===== src/rtl/dmem_access_ctrl.sv =====
// Data-memory initiator: one load/store at a time over valid/ready, with setup/strobe/hold
// sequencing toward an 8-bit memory, an address range check and saturating access counters.
module dmem_access_ctrl #(
  parameter int MEM_DEPTH = 10,
  parameter int CNT_W     = 8
) (
  input  logic             clk,
  input  logic             reset,
  input  logic             req_valid,
  output logic             req_ready,
  input  logic             req_write,
  input  logic [7:0]       req_addr,
  input  logic [7:0]       req_wdata,
  output logic             rsp_valid,
  input  logic             rsp_ready,
  output logic [7:0]       rsp_rdata,
  output logic             rsp_err,
  output logic [7:0]       mem_address,
  output logic [7:0]       mem_write_data,
  output logic             mem_read,
  output logic             mem_write,
  input  logic [7:0]       mem_read_data,
  output logic [CNT_W-1:0] rd_count,
  output logic [CNT_W-1:0] wr_count,
  output logic [CNT_W-1:0] err_count
);

  typedef enum logic [2:0] {
    IDLE, RD_SETUP, RD_CAPT, WR_SETUP, WR_STROBE, WR_HOLD, RESP
  } state_t;

  localparam logic [8:0]       DEPTH9  = 9'(MEM_DEPTH);
  localparam logic [CNT_W-1:0] CNT_MAX = '1;

  state_t           state_q;
  logic             req_ready_q, rsp_valid_q, rsp_err_q, last_write_q;
  logic             mem_read_q, mem_write_q;
  logic [7:0]       rsp_rdata_q, mem_address_q, mem_write_data_q;
  logic [CNT_W-1:0] rd_count_q, wr_count_q, err_count_q;
  logic             addr_ok;

  assign addr_ok = ({1'b0, req_addr} < DEPTH9);

  // Address and write data are loaded at accept and then left untouched until the next
  // accepted request, so they are stable around the single-cycle write strobe.
  always_ff @(posedge clk) begin
    if (reset) begin
      state_q          <= IDLE;
      req_ready_q      <= 1'b1;
      rsp_valid_q      <= 1'b0;
      rsp_err_q        <= 1'b0;
      rsp_rdata_q      <= '0;
      last_write_q     <= 1'b0;
      mem_address_q    <= '0;
      mem_write_data_q <= '0;
      mem_read_q       <= 1'b0;
      mem_write_q      <= 1'b0;
      rd_count_q       <= '0;
      wr_count_q       <= '0;
      err_count_q      <= '0;
    end else begin
      case (state_q)
        IDLE: begin
          if (req_valid) begin
            req_ready_q  <= 1'b0;
            last_write_q <= req_write;
            if (!addr_ok) begin
              state_q     <= RESP;
              rsp_valid_q <= 1'b1;
              rsp_err_q   <= 1'b1;
              rsp_rdata_q <= '0;
              if (err_count_q != CNT_MAX) err_count_q <= err_count_q + 1'b1;
            end else if (req_write) begin
              state_q          <= WR_SETUP;
              mem_address_q    <= req_addr;
              mem_write_data_q <= req_wdata;
            end else begin
              state_q       <= RD_SETUP;
              mem_address_q <= req_addr;
              mem_read_q    <= 1'b1;
            end
          end
        end
        RD_SETUP: state_q <= RD_CAPT;
        RD_CAPT: begin
          state_q     <= RESP;
          mem_read_q  <= 1'b0;
          rsp_rdata_q <= mem_read_data;
          rsp_err_q   <= 1'b0;
          rsp_valid_q <= 1'b1;
        end
        WR_SETUP: begin
          state_q     <= WR_STROBE;
          mem_write_q <= 1'b1;
        end
        WR_STROBE: begin
          state_q     <= WR_HOLD;
          mem_write_q <= 1'b0;
        end
        WR_HOLD: begin
          state_q     <= RESP;
          rsp_rdata_q <= '0;
          rsp_err_q   <= 1'b0;
          rsp_valid_q <= 1'b1;
        end
        RESP: begin
          if (rsp_ready) begin
            state_q     <= IDLE;
            rsp_valid_q <= 1'b0;
            req_ready_q <= 1'b1;
            // Rejected requests were already counted when they were accepted.
            if (!rsp_err_q) begin
              if (last_write_q) begin
                if (wr_count_q != CNT_MAX) wr_count_q <= wr_count_q + 1'b1;
              end else begin
                if (rd_count_q != CNT_MAX) rd_count_q <= rd_count_q + 1'b1;
              end
            end
          end
        end
        default: begin
          state_q     <= IDLE;
          req_ready_q <= 1'b1;
          rsp_valid_q <= 1'b0;
          mem_read_q  <= 1'b0;
          mem_write_q <= 1'b0;
        end
      endcase
    end
  end

  assign req_ready      = req_ready_q;
  assign rsp_valid      = rsp_valid_q;
  assign rsp_rdata      = rsp_rdata_q;
  assign rsp_err        = rsp_err_q;
  assign mem_address    = mem_address_q;
  assign mem_write_data = mem_write_data_q;
  assign mem_read       = mem_read_q;
  assign mem_write      = mem_write_q;
  assign rd_count       = rd_count_q;
  assign wr_count       = wr_count_q;
  assign err_count      = err_count_q;

endmodule


===== config.mk =====
export PLATFORM = ihp-sg13g2
export DESIGN_NAME = dmem_access_ctrl
export DESIGN_NICKNAME = d
export VERILOG_FILES = /design/src/rtl/dmem_access_ctrl.sv
export SDC_FILE = /design/constraint.sdc
export NUM_CORES = 1
export LEC_CHECK = 0
export BUFFER_PORTS_ARGS = -buffer_cell sg13g2_buf_2
export CAP_MARGIN = 20
export CORE_MARGIN = 20
export CORE_UTILIZATION = 54
export DETAILED_ROUTE_END_ITERATION = 10
export PLACE_DENSITY_LB_ADDON = 0.05
export SYNTH_ARGS = -nofsm -noshare
export SYNTH_HDL_FRONTEND = slang
export SYNTH_SLANG_ARGS = --single-unit

===== constraint.sdc =====
create_clock -name clk -period 1.3 [get_ports clk]
set_input_delay 0.13 -clock clk [delete_from_list [all_inputs] [get_ports clk]]
set_output_delay 0.13 -clock clk [all_outputs]
set_load 0.01 [all_outputs]

===== ihp-sg13g2_excerpts/config.mk =====
# Excerpt of ihp-sg13g2/config.mk
# The design's config.mk overrides what is set with ?=.
export DONT_USE_CELLS += \
sg13g2_lgcp_1 \
sg13g2_sighold \
sg13g2_slgcp_1 \
sg13g2_dfrbp_2
export MIN_ROUTING_LAYER    ?= Metal2
export MAX_ROUTING_LAYER    ?= Metal5

===== ihp-sg13g2_excerpts/tech.lef =====
# Excerpt of ihp-sg13g2/lef/sg13g2_tech.lef
LAYER Metal2
  TYPE ROUTING ;
  DIRECTION VERTICAL ;
  PITCH 0.48 ;
  WIDTH 0.20 ;
END Metal2
LAYER Metal3
  TYPE ROUTING ;
  DIRECTION HORIZONTAL ;
  PITCH 0.42 ;
  WIDTH 0.20 ;
END Metal3
LAYER Metal4
  TYPE ROUTING ;
  DIRECTION VERTICAL ;
  PITCH 0.48 ;
  WIDTH 0.20 ;
END Metal4
LAYER Metal5
  TYPE ROUTING ;
  DIRECTION HORIZONTAL ;
  PITCH 0.42 ;
  WIDTH 0.20 ;
END Metal5
# Excerpt of ihp-sg13g2/lef/sg13g2_stdcell.lef
SITE CoreSite
  CLASS CORE ;
  SIZE 0.48 BY 3.78 ;
END CoreSite

===== ihp-sg13g2_excerpts/setRC.tcl =====
# Excerpt of ihp-sg13g2/setRC.tcl
# kohm/um and pF/um, for estimates until the routed wires are extracted.
set_layer_rc -layer Metal2 -resistance 2.53519E-03 -capacitance 1.69121E-04
set_layer_rc -layer Metal3 -resistance 1.54329E-03 -capacitance 1.82832E-04
set_layer_rc -layer Metal4 -resistance 6.31424E-04 -capacitance 1.66454E-04
set_layer_rc -layer Metal5 -resistance 6.84051E-04 -capacitance 8.57431E-05
set_wire_rc -signal -resistance 2.07259E-03 -capacitance 1.73072E-04
set_wire_rc -clock -resistance 2.48603E-03 -capacitance 1.44812E-04

===== ihp-sg13g2_excerpts/cells.lib =====
/* Excerpt of the cell library that the flow read, with its values unchanged. It holds, for a
   selection of cell families, the type with the most instances after synthesis (run 1). It also
   covers part of the worst setup path after synthesis (run 1). Delay tables are given for some arcs
   of that path. Of an arc's conditions, only those that set its delay on the path are kept.
   Everything else is left out. */
/* ihp-sg13g2/lib/sg13g2_stdcell_typ_1p20V_25C.lib */
library (sg13g2_stdcell_typ_1p20V_25C) {
  delay_model : table_lookup;
  capacitive_load_unit (1,pf);
  leakage_power_unit : "1pW";
  time_unit : "1ns";
  voltage_unit : "1V";
  input_threshold_pct_fall : 50;
  input_threshold_pct_rise : 50;
  nom_temperature : 25;
  nom_voltage : 1.2;
  output_threshold_pct_fall : 50;
  output_threshold_pct_rise : 50;
  slew_lower_threshold_pct_fall : 20;
  slew_lower_threshold_pct_rise : 20;
  slew_upper_threshold_pct_fall : 80;
  slew_upper_threshold_pct_rise : 80;
  operating_conditions (sg13g2_stdcell_typ_1p20V_25C) {
    process : 1;
    temperature : 25;
    voltage : 1.2;
  }
  lu_table_template (TIMING_DELAY_7x7ds1) {
    variable_1 : input_net_transition;
    variable_2 : total_output_net_capacitance;
  }
  cell (sg13g2_a21oi_1) {
    area : 9.072;
    cell_leakage_power : 114.477;
    pin (Y) {
      direction : "output";
      function : "!((A1*A2)+B1)";
      max_capacitance : 0.3;
    }
    pin (A1) {
      direction : "input";
      capacitance : 0.00301392;
      rise_capacitance : 0.00298592;
      fall_capacitance : 0.00304192;
    }
    pin (A2) {
      direction : "input";
      capacitance : 0.00304949;
      rise_capacitance : 0.00309582;
      fall_capacitance : 0.00300316;
    }
    pin (B1) {
      direction : "input";
      capacitance : 0.00287829;
      rise_capacitance : 0.0029488;
      fall_capacitance : 0.00280779;
    }
  }
  cell (sg13g2_buf_16) {
    area : 45.36;
    pin (X) {
      direction : "output";
      function : "A";
      max_capacitance : 4.8;
      timing () {
        related_pin : "A";
        timing_sense : positive_unate;
        timing_type : combinational;
        cell_fall (TIMING_DELAY_7x7ds1) {
          index_1 ("0.0186, 0.0966, 0.174, 0.3294, 0.6408, 1.263, 2.5074");
          index_2 ("0.001, 0.3744, 0.624, 1.0368, 1.728, 2.88, 4.8");
          values ( \
            "0.0631229, 0.12956, 0.165312, 0.223308, 0.320019, 0.480939, 0.749005", \
            "0.100157, 0.167888, 0.203552, 0.261638, 0.358405, 0.519348, 0.78702", \
            "0.124746, 0.194519, 0.230303, 0.288416, 0.385101, 0.546034, 0.813954", \
            "0.160312, 0.234926, 0.270804, 0.328902, 0.425571, 0.586231, 0.854067", \
            "0.208986, 0.292811, 0.329244, 0.386726, 0.482565, 0.643289, 0.910704", \
            "0.26891, 0.367907, 0.406347, 0.464199, 0.560185, 0.719694, 0.985989", \
            "0.346639, 0.465055, 0.50836, 0.569306, 0.66554, 0.826143, 1.0922" \
          );
        }
      }
    }
    pin (A) {
      direction : "input";
      capacitance : 0.0170499;
      rise_capacitance : 0.0173358;
      fall_capacitance : 0.016764;
    }
  }
  cell (sg13g2_dfrbpq_1) {
    area : 48.9888;
    cell_leakage_power : 510.516;
    pin (Q) {
      direction : "output";
      function : "IQ";
      max_capacitance : 0.3;
    }
    pin (CLK) {
      direction : "input";
      capacitance : 0.00276968;
      rise_capacitance : 0.00296935;
      fall_capacitance : 0.00253673;
    }
    pin (D) {
      direction : "input";
      capacitance : 0.00141962;
      rise_capacitance : 0.00140953;
      fall_capacitance : 0.00142972;
    }
    pin (RESET_B) {
      direction : "input";
      capacitance : 0.00508666;
      rise_capacitance : 0.00509659;
      fall_capacitance : 0.00507838;
    }
    ff (IQ,IQN) {
      clear : "RESET_B'";
      clocked_on : "CLK";
      next_state : "D";
    }
  }
  cell (sg13g2_inv_1) {
    area : 5.4432;
    cell_leakage_power : 63.0032;
    pin (Y) {
      direction : "output";
      function : "!(A)";
      max_capacitance : 0.3;
    }
    pin (A) {
      direction : "input";
      capacitance : 0.00286745;
      rise_capacitance : 0.0029192;
      fall_capacitance : 0.00281571;
    }
  }
  cell (sg13g2_mux2_1) {
    area : 18.144;
    pin (X) {
      direction : "output";
      function : "(!S*A0)+(S*A1)";
      max_capacitance : 0.3;
      timing () {
        related_pin : "S";
        timing_sense : negative_unate;
        timing_type : combinational;
        when : "(A0 * !A1)";
        cell_fall (TIMING_DELAY_7x7ds1) {
          index_1 ("0.0186, 0.0966, 0.174, 0.3294, 0.6408, 1.263, 2.5074");
          index_2 ("0.001, 0.0234, 0.039, 0.0648, 0.108, 0.18, 0.3");
          values ( \
            "0.138607, 0.204684, 0.240811, 0.299048, 0.395457, 0.555442, 0.821987", \
            "0.171992, 0.237997, 0.274246, 0.332492, 0.428918, 0.58914, 0.855724", \
            "0.193266, 0.259153, 0.295551, 0.353757, 0.450214, 0.610351, 0.876965", \
            "0.223782, 0.289763, 0.326061, 0.384371, 0.480781, 0.640974, 0.90745", \
            "0.268417, 0.334422, 0.370815, 0.429111, 0.525507, 0.685743, 0.952196", \
            "0.330238, 0.396961, 0.433315, 0.491585, 0.588106, 0.748273, 1.01484", \
            "0.412935, 0.481315, 0.517845, 0.576458, 0.672935, 0.833431, 1.0999" \
          );
        }
      }
    }
    pin (A0) {
      direction : "input";
      capacitance : 0.00278055;
      rise_capacitance : 0.00282301;
      fall_capacitance : 0.00273808;
    }
    pin (A1) {
      direction : "input";
      capacitance : 0.00288461;
      rise_capacitance : 0.0029269;
      fall_capacitance : 0.00284232;
    }
    pin (S) {
      direction : "input";
      capacitance : 0.00505031;
      rise_capacitance : 0.00509659;
      fall_capacitance : 0.00500403;
    }
  }
  cell (sg13g2_nand2_1) {
    area : 7.2576;
    cell_leakage_power : 81.2456;
    pin (Y) {
      direction : "output";
      function : "!(A*B)";
      max_capacitance : 0.3;
    }
    pin (A) {
      direction : "input";
      capacitance : 0.00288593;
      rise_capacitance : 0.00292764;
      fall_capacitance : 0.00284422;
    }
    pin (B) {
      direction : "input";
      capacitance : 0.00297812;
      rise_capacitance : 0.00309603;
      fall_capacitance : 0.0028602;
    }
  }
  cell (sg13g2_nor2b_2) {
    area : 12.7008;
    pin (Y) {
      direction : "output";
      function : "!(A+!B_N)";
      max_capacitance : 0.6;
      timing () {
        related_pin : "A";
        timing_sense : negative_unate;
        timing_type : combinational;
        cell_rise (TIMING_DELAY_7x7ds1) {
          index_1 ("0.0186, 0.0966, 0.174, 0.3294, 0.6408, 1.263, 2.5074");
          index_2 ("0.001, 0.0468, 0.078, 0.1296, 0.216, 0.36, 0.6");
          values ( \
            "0.0307219, 0.166918, 0.257092, 0.405377, 0.653767, 1.06762, 1.75655", \
            "0.0513053, 0.202243, 0.292557, 0.441398, 0.690123, 1.10406, 1.79484", \
            "0.0617032, 0.235822, 0.327424, 0.476224, 0.724669, 1.13937, 1.82792", \
            "0.0761514, 0.293664, 0.394833, 0.548381, 0.797729, 1.21153, 1.90119", \
            "0.0947806, 0.380969, 0.505954, 0.681406, 0.944173, 1.36145, 2.05083", \
            "0.118572, 0.500238, 0.662401, 0.883606, 1.19224, 1.64553, 2.34493", \
            "0.148311, 0.654464, 0.874507, 1.16672, 1.56439, 2.11179, 2.89584" \
          );
        }
      }
    }
    pin (A) {
      direction : "input";
      capacitance : 0.00567165;
      rise_capacitance : 0.00582798;
      fall_capacitance : 0.00551533;
    }
    pin (B_N) {
      direction : "input";
      capacitance : 0.00268047;
      rise_capacitance : 0.00272502;
      fall_capacitance : 0.00263592;
    }
  }
  cell (sg13g2_o21ai_1) {
    area : 9.072;
    cell_leakage_power : 126.64;
    pin (Y) {
      direction : "output";
      function : "!((A1+A2)*B1)";
      max_capacitance : 0.3;
    }
    pin (A1) {
      direction : "input";
      capacitance : 0.00337155;
      rise_capacitance : 0.00346418;
      fall_capacitance : 0.00327892;
    }
    pin (A2) {
      direction : "input";
      capacitance : 0.0033406;
      rise_capacitance : 0.00352754;
      fall_capacitance : 0.00315366;
    }
    pin (B1) {
      direction : "input";
      capacitance : 0.00320963;
      rise_capacitance : 0.00329962;
      fall_capacitance : 0.00311964;
    }
  }
}

; ---- Cells and area after synthesis (run 1), for the excerpt's cell types
[synth_cells_by_type]
columns = cell, n, total_area_um2
row1 = dfrbpq_1, 57, 2792.4
row2 = nand2_1, 29, 210.5
row3 = o21ai_1, 28, 254.0
row4 = a21oi_1, 27, 244.9
row5 = inv_1, 25, 136.1
row6 = mux2_1, 14, 254.0
row7 = nor2b_2, 2, 25.4
row8 = buf_16, 1, 45.4
row9 = types not in the excerpt (23), 139, 1358.9
row10 = total, 322, 5321.5

; ---- Cell delays on the worst setup path before layout (run 1)
; No wires, ideal clock.
[synth_launch]
kind = register -> register
launch_clk_at_ns = 0.0000
[synth_arcs]
columns = cell, pins, edges, input_transition_ns, fanout, load_pF, arc_delay_ns, out_arrival_ns
row1 = dfrbpq_1, CLK->Q, rise->fall, 0.0000, 2, 0.0190, 0.1894, 0.1894
row2 = buf_16, A->X, fall->fall, 0.0661, 10, 0.0345, 0.0917, 0.2811
row3 = nor2b_2, A->Y, fall->rise, 0.0240, 6, 0.0174, 0.0814, 0.3625
row4 = nand4_1, C->Y, rise->fall, 0.0899, 6, 0.0179, 0.2397, 0.6022
row5 = nor4_1, A->Y, fall->rise, 0.2287, 1, 0.0051, 0.2162, 0.8184
row6 = mux2_1, S->X, rise->fall, 0.1565, 1, 0.0014, 0.1897, 1.0082
[synth_capture]
arrival_ns = 1.0082
required_time_ns = 1.1782
slack_ns = 0.1701

==> results of run 1 <==
state kept, by name, indices dropped and copies added (netlist names):
signal          flops
state_q             3
rsp_rdata           8
req_ready           1
mem_read            1
mem_write           1
last_write_q        1
mem_address         8
err_count           8
rd_count            8
mem_write_data      8
wr_count            8
rsp_valid           1
rsp_err             1
logic make-up (layout without fill, tap and decap cells):
family                 Yosys count  in the layout  synth area share
buffers and inverters           44            183            0.0600
multiplexers                    14             14            0.0477
flip-flops                      57             57             0.525
AND/OR/NAND/NOR                141            141             0.248
AO/OA/AOI/OAI                   65             65             0.118
other                            1             57           0.00136
synthesized netlist by cell type:
library cell / instances
nor3_1: 14
buf_16: 1
nor2b_2: 2
and2_1: 12
a221oi_1: 5
nand4_1: 7
dfrbpq_1: 57
nor2_2: 1
nand2b_1: 4
a21o_1: 2
a21oi_1: 27
nor4_1: 7
or2_1: 5
nand3b_1: 2
tiehi: 1
nand3_1: 15
buf_1: 14
nor3_2: 1
nor2_1: 17
and4_1: 9
buf_2: 4
a22oi_1: 3
o21ai_1: 28
and3_1: 1
nand2_1: 29
nor2b_1: 12
inv_1: 25
or3_1: 1
mux2_1: 14
or3_2: 1
nor4_2: 1
repair_timing:
item,in CTS,in global routing
endpoints found under the setup margin,0,10
setup buffers,0,8
gates resized for setup,0,1
hold buffers,20,0
hold endpoints to repair,20,0
layout make-up:
class,instances,area [um^2]
Clock buffer,17,392
Clock inverter,7,38.1
Fill cell,393,2060
Inverter,25,136
Multi-Input combinational cell,220,2200
Sequential cell,57,2790
Tie cell,57,414
Timing Repair Buffer,134,1300
path summary, 6_finish.rpt:
check	end	startpoint	depth (start not counted)
setup / recovery	err_count[6]$_SDFFE_PP0P_	state_q[0]$_SDFFE_PP0P_	5
hold reg to reg	mem_address[5]$_SDFFE_PP0P_	mem_address[5]$_SDFFE_PP0P_	1
setup reg to reg	err_count[6]$_SDFFE_PP0P_	state_q[0]$_SDFFE_PP0P_	5
hold / removal	state_q[0]$_SDFFE_PP0P_	req_valid	3
worst reg2reg max path, stage delays in order, from the launching register on:
cell      delay (ns)
dfrbpq_1        0.21
buf_1           0.16
or2_1           0.15
nor3_2          0.20
nand4_1         0.20
a221oi_1        0.16
power by group:
group / internal, mW / switching [mW] / total, mW
sequential: 2.47 / 0.0357 / 2.50
combinational: 0.190 / 0.233 / 0.423
clock: 0.940 / 0.518 / 1.46
metal layers:
layer,vias to the layer above,routed length (um),track usage
Metal5,-,0,0
Metal3,41,4620,0.118
Metal2,1197,5920,0.203
Metal4,0,242,0.00120
Metal1,1490,-,-
==> run_results.csv, run 1 <==
group,metric,value,unit
run_status,run_status,"complete, but fails checks",
run_status,violations,"max-fanout violations",
place,place.port_buffers,81,
synth,yosys.cell_types.count,31,
synth,post-synth-top-area-fraction,0.525,
clocking,ctsRootBufferMaster,"buf_4",
place,dpl.cell_count,465,
critical_path,path_max_fanout,8,
sta,max_slew.worst_pin.slew,0.321,ns
critical_path,r2r_setup_slack,0.08,ns
finish,postLayoutCoreUtil,0.779,
critical_path,worst_setup_path_start_kind,"flop",
sta,fin_skew,0.00506,ns
drt,drc,0,
critical_path,timing.setup.critical_path_class,"reg2reg",
floorplan,die-area,19400,um^2
critical_path,path_buf_inv,1,
sta,timing.max_slew.rel_slack,0.872,
drt,postRouteWirelength,10.8,mm
sta,max_freq,823,MHz
finish,share_of_final_layout_standard_cells_stronger_than_drive_strength_1,0.205,
finish,layout_commonest_cell,"buf_2",
place,dpl_worst_slack,0.0615,ns
drt,via_per_inst,5.28,
floorplan,core.rowCount,25,
place,gp_congestion,0.556,
floorplan,fp.dieW,139,um
critical_path,worst_path_dominant_cell_family,"simple AND/OR/NAND/NOR gates",
run,drv_cap,0,
sta,final.hold.worst_slack,0.0323,ns
finish,most-common-layout-cells,"buf_2, dfrbpq_1, tiehi",
critical_path,cp.required,1.48,ns
clocking,cts-buffers-inserted,17,
floorplan,initial_core_util,0.570,
drt,drt-wirelength-per-cell,20.9,um
clocking,worst_setup_hold_path_clk_slew,0.03,ns
synth,yosys_reg_bits,57,
finish,final_nets,541,
critical_path,critPathSlowestCell,"dfrbpq_1",
clocking,clk_path_buf_depth,2,
power_and_ir_drop,vdd_ir_drop_max,6.67,mV
global_route,first_pass_grt_wire_length,17.2,mm
finish,area_growth,36.8,%
critical_path,worst_ep_arrival_time,1.40,ns
global_route,first_global_vias,2805,
drt,drtPass1Iterations,4,
sta,setup_viol,0,
sta,finalCriticalPeriod,1.22,ns
drt,antenna_violating_nets_post_route,0,
global_route,gr-total-overflow,0,
min_path,hold_class,"in2reg",
clocking,depth_of_the_cts_h_tree,4,
global_route,antenna_found_initial,0,
critical_path,max_stage_delay,0.21,ns
place,place_hpwl,8.15,mm
floorplan,die_h,139,um
finish,antenna_cells,0,
power_and_ir_drop,report.power.total,4.38,mW
sta,tns,0,ns
finish,layout.cells.non_filler,517,
drt,route.vias.total,2728,
synth,netlist_top_cells_area,"dfrbpq_1, mux2_1, o21ai_1",
clocking,clock_latency_late_sink,0.32,ns
global_route,grt_max_degree,17,
clocking,tritoncts_clock_tree,"built",
global_route,gr-usage-all-layers,0.0779,
critical_path,setup.worst_path.end_class,"flop",
floorplan,floorplan.io_pins,82,
synth,syn_inst,322,
sta,setup_ws,0.0843,ns
synth,yosys_warnings,1,
floorplan,core_area,9340,um^2
place,placement.cell_area,6460,um^2
critical_path,worstPathCellList,"buf_1, or2_1, nor3_2, nand4_1, a221oi_1",
drt,detail_route.iter0.violations,197,
sta,drv_fanout,1,
sta,timing.final.crit_share,0.935,
sta,max_slew_vio_count,0,
synth,avgSynthCellArea,16.5,um^2
power_and_ir_drop,leak_pwr,176,nW
synth,synthDominantAreaCellType,"dfrbpq_1",
sta,rsz_0062_raised_after_global_routing,"false",
power_and_ir_drop,powerDensity,602,nW/um^2
clocking,clock_sinks,57,
floorplan,tap-cell-count,0,
sta,hold_violation_count_in_the_final_report,0,
finish,post-route-cell-area,7280,um^2
synth,total_standard_cell_area_after_synthesis,5320,um^2
synth,yosysSeqAreaShare,0.525,
(Power assumes the default switching activity.)
==> run 2, diff against run 1 <==
Settings changed: CORE_UTILIZATION 54 to 58.
Clock period 1.3 ns to 1.4 ns, I/O delays scaled along.
==> run 2 against run 1 <==
Effect of this change: the run still ends with max-fanout violations unresolved; total power shrank 7.5%; core utilization grew 4.7 points; clock-buffer cell count is the same; hold slack lost 0.019 ns; clock power shrank 8%; flip-flop and latch count is the same; register-to-register slack gained 0.04 ns; sequential power shrank 7%; sequential share of layout area grew 0.67 points.
==> run_results.csv, run 2 (synthesis results as in run 1) <==
group,metric,value,unit
sta,timing.final.crit_share,0.944,
sta,max_freq,756,MHz
clocking,clk_path_buf_depth,2,
floorplan,initial_core_util,0.614,
place,place.port_buffers,81,
floorplan,core.rowCount,24,
critical_path,cp.required,1.59,ns
place,placement.cell_area,6450,um^2
finish,fillerInstances,331,
clocking,worst_setup_hold_path_clk_slew,0.03,ns
global_route,gr-usage-all-layers,0.0903,
global_route,gr-total-overflow,0,
power_and_ir_drop,vdd_ir_drop_max,4.24,mV
finish,post-route-cell-area,7150,um^2
critical_path,setup.worst_path.end_class,"flop",
floorplan,floorplan.io_pins,82,
drt,detail_route.iter0.violations,248,
drt,drt-wirelength-per-cell,23.1,um
drt,postRouteWirelength,11.7,mm
global_route,first_pass_grt_wire_length,18.1,mm
drt,antenna_violating_nets_post_route,0,
min_path,hold_class,"in2reg",
power_and_ir_drop,leak_pwr,145,nW
sta,setup_viol,0,
finish,area_growth,34.4,%
finish,postLayoutCoreUtil,0.826,
run_status,violations,"max-fanout violations",
floorplan,core_area,8670,um^2
global_route,antenna_found_initial,0,
floorplan,die-area,18400,um^2
floorplan,die_h,136,um
sta,timing.max_slew.rel_slack,0.813,
finish,share_of_final_layout_standard_cells_stronger_than_drive_strength_1,0.206,
global_route,grt_max_degree,17,
critical_path,worst_setup_path_start_kind,"input pin",
place,gp_congestion,0.517,
critical_path,timing.setup.critical_path_class,"in2reg",
power_and_ir_drop,powerDensity,566,nW/um^2
sta,max_slew_vio_count,0,
finish,layout_commonest_cell,"buf_2",
place,dpl.cell_count,463,
drt,via_per_inst,5.62,
critical_path,worst_ep_arrival_time,1.52,ns
sta,fin_skew,0.00262,ns
clocking,ctsRootBufferMaster,"buf_4",
finish,layout.cells.non_filler,504,
clocking,clock_latency_late_sink,0.33,ns
global_route,first_global_vias,2778,
sta,rsz_0062_raised_after_global_routing,"false",
run,drv_cap,0,
clocking,depth_of_the_cts_h_tree,4,
clocking,tritoncts_clock_tree,"built",
finish,most-common-layout-cells,"buf_2, dfrbpq_1, tiehi",
clocking,post_cts.resized_instances,0,
sta,finalCriticalPeriod,1.32,ns
sta,max_slew.worst_pin.slew,0.469,ns
clocking,cts-buffers-inserted,17,
floorplan,fp.dieW,136,um
drt,route.vias.total,2832,
sta,hold_violation_count_in_the_final_report,0,
floorplan,tap-cell-count,0,
place,place_hpwl,8.40,mm
run_status,run_status,"complete, but fails checks",
finish,antenna_cells,0,
drt,drtPass1Iterations,4,
finish,final_nets,528,
critical_path,path_max_fanout,8,
sta,drv_fanout,1,
clocking,clock_sinks,57,
sta,tns,0,ns
drt,drc,0,
==> run 2: changes by cell type in the layout (fill, tap and decap cells not counted) <==
cell,previous run,this run
and4_2,1,0
and4_1,8,9
buf_2,82,81
buf_1,32,23
dlygate4sd3_1,20,17
==> run 2: per-layer routing <==
layer	up-vias	global-route usage	routed length, um
Metal5	-	0	0
Metal4	0	0.00363	558
Metal3	93	0.123	4660
Metal2	1269	0.251	6440
Metal1	1470	-	-
==> run 2: power breakdown <==
group          internal [mW]  switching, mW
Sequential              2.29         0.0388
Clock                  0.873          0.478
Combinational          0.157          0.214
Total                   3.32          0.731
==> run 2: layout make-up <==
cell class / count / area (um^2) / share of cell area
inverter: 25 / 136 / 0.0190
clock inverter: 7 / 38.1 / 0.00533
tie: 57 / 414 / 0.0578
multi-input combinational: 220 / 2200 / 0.308
sequential: 57 / 2790 / 0.390
clock buffer: 17 / 392 / 0.0548
timing repair buffer: 121 / 1180 / 0.165
==> run 2: critical path, stage by stage <==
cell and delay (ns):
dlygate4sd3_1 0.37, buf_2 0.08, o21ai_1 0.21, and4_1 0.33, buf_1 0.17, nand3_1 0.11
a21oi_1 0.10
==> run 2: stage by stage <==
stage / power, mW / setup WS [ns] / hold WS [ns]
global route: 4.18 / 0.0263 / 0.00156
floorplan: 2.57 / 0.270 / 0.236
global placement: 2.67 / 0.173 / 0.263
finish: 4.05 / 0.0779 / 0.0134
detailed placement: 2.68 / 0.140 / 0.269
CTS: 4.05 / 0.111 / 0.00198
==> run 2: final timing paths <==
path	slack, ns	startpoint	depth (start not counted)	to
max	0.08	req_addr[1]	7	mem_write_data[3]$_SDFFE_PP0P_
min	0.01	req_wdata[1]	3	mem_write_data[1]$_SDFFE_PP0P_
max reg2reg	0.12	state_q[1]$_SDFFE_PP0P_	5	rsp_rdata[0]$_SDFFE_PP0P_
min reg2reg	0.28	mem_address[7]$_SDFFE_PP0P_	1	mem_address[7]$_SDFFE_PP0P_
==> run 2: repair_timing <==
item / 4_1_cts / 5_1_grt
hold buffers: 17 / 0
setup buffers: 0 / 0
endpoints found under the hold margin: 17 / 0
setup endpoints to repair: 0 / 0
==> run 3, diff against run 2 <==
Settings changed: ABC_AREA set to 1, CORE_UTILIZATION 58 to 57.
==> run 3 against run 2 <==
Effect of this change: the flow still finishes with violations (max-fanout violations); routed wire length fell by 15%; total power increased by 11%; maximum frequency rose by 4.1%; core utilization shrank 2.9 points; non-clock buffer count down 17; first-iteration DRC count shrank 39%; setup slack improved by 0.052 ns; critical path type is now reg2reg; largest power group unchanged; highest routed layer unchanged.
==> run_results.csv, run 3 <==
group,metric,value,unit
sta,rsz_0062_raised_after_global_routing,"false",
sta,max_freq,787,MHz
sta,tns,0,ns
sta,max_slew.worst_pin.slew,0.366,ns
synth,post-synth-top-count-cell,"dfrbpq_1",
synth,post_synth_xor_area_fraction,0.0141,
critical_path,timing.setup.critical_path_class,"reg2reg",
min_path,hold_class,"in2reg",
global_route,gr-usage-all-layers,0.0789,
sta,setup_viol,0,
finish,post-route-cell-area,6840,um^2
floorplan,die_h,135,um
drt,via_per_inst,4.98,
floorplan,core_area,8580,um^2
sta,setup_ws,0.130,ns
sta,finalCriticalPeriod,1.27,ns
synth,synthDominantAreaCellType,"dfrbpq_1",
drt,drt-wirelength-per-cell,19.5,um
place,dpl.cell_count,476,
synth,synth-compound-area-share,0.107,
floorplan,core.rowCount,24,
clocking,tritoncts_clock_tree,"built",
drt,detail_route.iter0.violations,151,
clocking,ctsRootBufferMaster,"buf_4",
place,place.port_buffers,81,
floorplan,die-area,18200,um^2
finish,antenna_cells,0,
global_route,first_pass_grt_wire_length,15.6,mm
synth,netlist_top_cells_area,"dfrbpq_1, nand2_1, a21oi_1",
synth,yosys_warnings,1,
floorplan,floorplan.io_pins,82,
synth,post_synth_mux_area_share,0,
finish,area_growth,33.1,%
power_and_ir_drop,vdd_ir_drop_max,10.2,mV
critical_path,setup.worst_path.end_class,"flop",
floorplan,fp.dieW,135,um
synth,synth_comb_area_leader,"simple AND/OR/NAND/NOR gates",
synth,yosysSeqAreaShare,0.544,
critical_path,worst_ep_arrival_time,1.47,ns
critical_path,cp.required,1.60,ns
synth,yosys.area_share.simple,0.265,
sta,timing.final.crit_share,0.907,
finish,most-common-layout-cells,"buf_2, dfrbpq_1, tiehi",
critical_path,worst_setup_path_start_kind,"flop",
finish,share_of_final_layout_standard_cells_stronger_than_drive_strength_1,0.226,
critical_path,max_stage_delay,0.29,ns
critical_path,critPathSlowestCell,"dfrbpq_1",
place,placement.cell_area,6260,um^2
sta,drv_fanout,1,
sta,max_slew_vio_count,0,
global_route,first_global_vias,2568,
drt,drc,0,
global_route,grt_max_degree,17,
drt,postRouteWirelength,9.92,mm
floorplan,tap-cell-count,0,
floorplan,initial_core_util,0.599,
synth,total_standard_cell_area_after_synthesis,5140,um^2
sta,final.hold.worst_slack,0.0235,ns
power_and_ir_drop,report.power.total,4.49,mW
finish,layout.cells.non_filler,509,
place,dpl_worst_slack,0.155,ns
critical_path,path_max_fanout,8,
sta,timing.max_slew.rel_slack,0.854,
synth,post-synth-top-area-fraction,0.544,
global_route,antenna_found_initial,0,
critical_path,path_buf_inv,2,
finish,final_nets,533,
finish,layout_commonest_cell,"buf_2",
place,place_hpwl,7.72,mm
sta,hold_violation_count_in_the_final_report,0,
clocking,depth_of_the_cts_h_tree,4,
synth,yosys.cell_types.count,26,
critical_path,worst_path_dominant_cell_family,"simple AND/OR/NAND/NOR gates",
clocking,post_cts.resized_instances,0,
drt,route.vias.total,2537,
drt,antenna_violating_nets_post_route,0,
critical_path,worstPathCellList,"nor2_1, nand2_1, nor2_1, inv_1, nand3_1, buf_1, nand2_1, a21oi_1",
synth,yosys_reg_bits,57,
place,gp_congestion,0.524,
synth,avgSynthCellArea,15.3,um^2
power_and_ir_drop,powerDensity,657,nW/um^2
clocking,clock_latency_late_sink,0.33,ns
drt,drtPass1Iterations,4,
clocking,worst_setup_hold_path_clk_slew,0.03,ns
sta,fin_skew,0.00249,ns
clocking,cts-buffers-inserted,17,
power_and_ir_drop,leak_pwr,152,nW
run_status,violations,"max-fanout violations",
global_route,gr-total-overflow,0,
run,drv_cap,0,
run_status,run_status,"complete, but fails checks",
synth,synth.cells.most_frequent,"dfrbpq_1, nand2_1, nor2_1",
clocking,clk_path_buf_depth,2,
synth,synthFlopType,"dfrbpq_1",
clocking,post_cts_setup_buffers,0,
clocking,clock_sinks,57,
synth,syn_inst,335,
finish,postLayoutCoreUtil,0.797,
-- run 3: tightest hold or removal path: cells and delay by family --
family	cells	cell delay [ns]
buffers and inverters	1	0.06
AO/OA/AOI/OAI	2	0.11
-- run 3: final timing paths --
check / cells past startpoint / slack, ns / to / start
setup / recovery: 8 / 0.13 / rsp_rdata[7]$_SDFFE_PP0P_ / state_q[0]$_SDFFE_PP0P_
hold / removal: 3 / 0.02 / mem_write_data[0]$_SDFFE_PP0P_ / req_wdata[0]
setup reg to reg: 8 / 0.13 / rsp_rdata[7]$_SDFFE_PP0P_ / state_q[0]$_SDFFE_PP0P_
hold reg to reg: 1 / 0.28 / mem_address[6]$_SDFFE_PP0P_ / mem_address[6]$_SDFFE_PP0P_
-- run 3: repair_timing --
action,in CTS,in global routing
setup endpoints to repair,0,0
hold buffers,9,0
endpoints found under the hold margin,12,0
-- run 3: kinds of logic (layout without fill, tap and decap cells) --
logic type             after synthesis  count (layout)
XOR/XNOR                             5               5
flip-flops                          57              57
AND/OR/NAND/NOR                    161             161
buffers and inverters               51             169
AO/OA/AOI/OAI                       60              60
other                                1              57
-- run 3: layout make-up --
cell class / instances / area [um^2]
flip-flops and latches: 57 / 2790
multi-input cells: 226 / 1980
fillers: 357 / 1740
repair buffers: 104 / 983
tie cells: 57 / 414
clock buffers: 17 / 392
inverters: 41 / 236
clock inverters: 7 / 38.1
-- run 3: per-layer routing --
| metal | wire length [um] | GRT usage |
|---|---|---|
| Metal4 | 126 | 0 |
| Metal3 | 4210 | 0.118 |
| Metal2 | 5590 | 0.209 |
| Metal5 | 0 | 0 |
-- run 3: power by group --
| part | internal [mW] | total, mW | switching [mW] |
|---|---|---|---|
| logic | 0.256 | 0.659 | 0.402 |
| registers | 2.41 | 2.50 | 0.0894 |
| clock network | 0.873 | 1.34 | 0.464 |
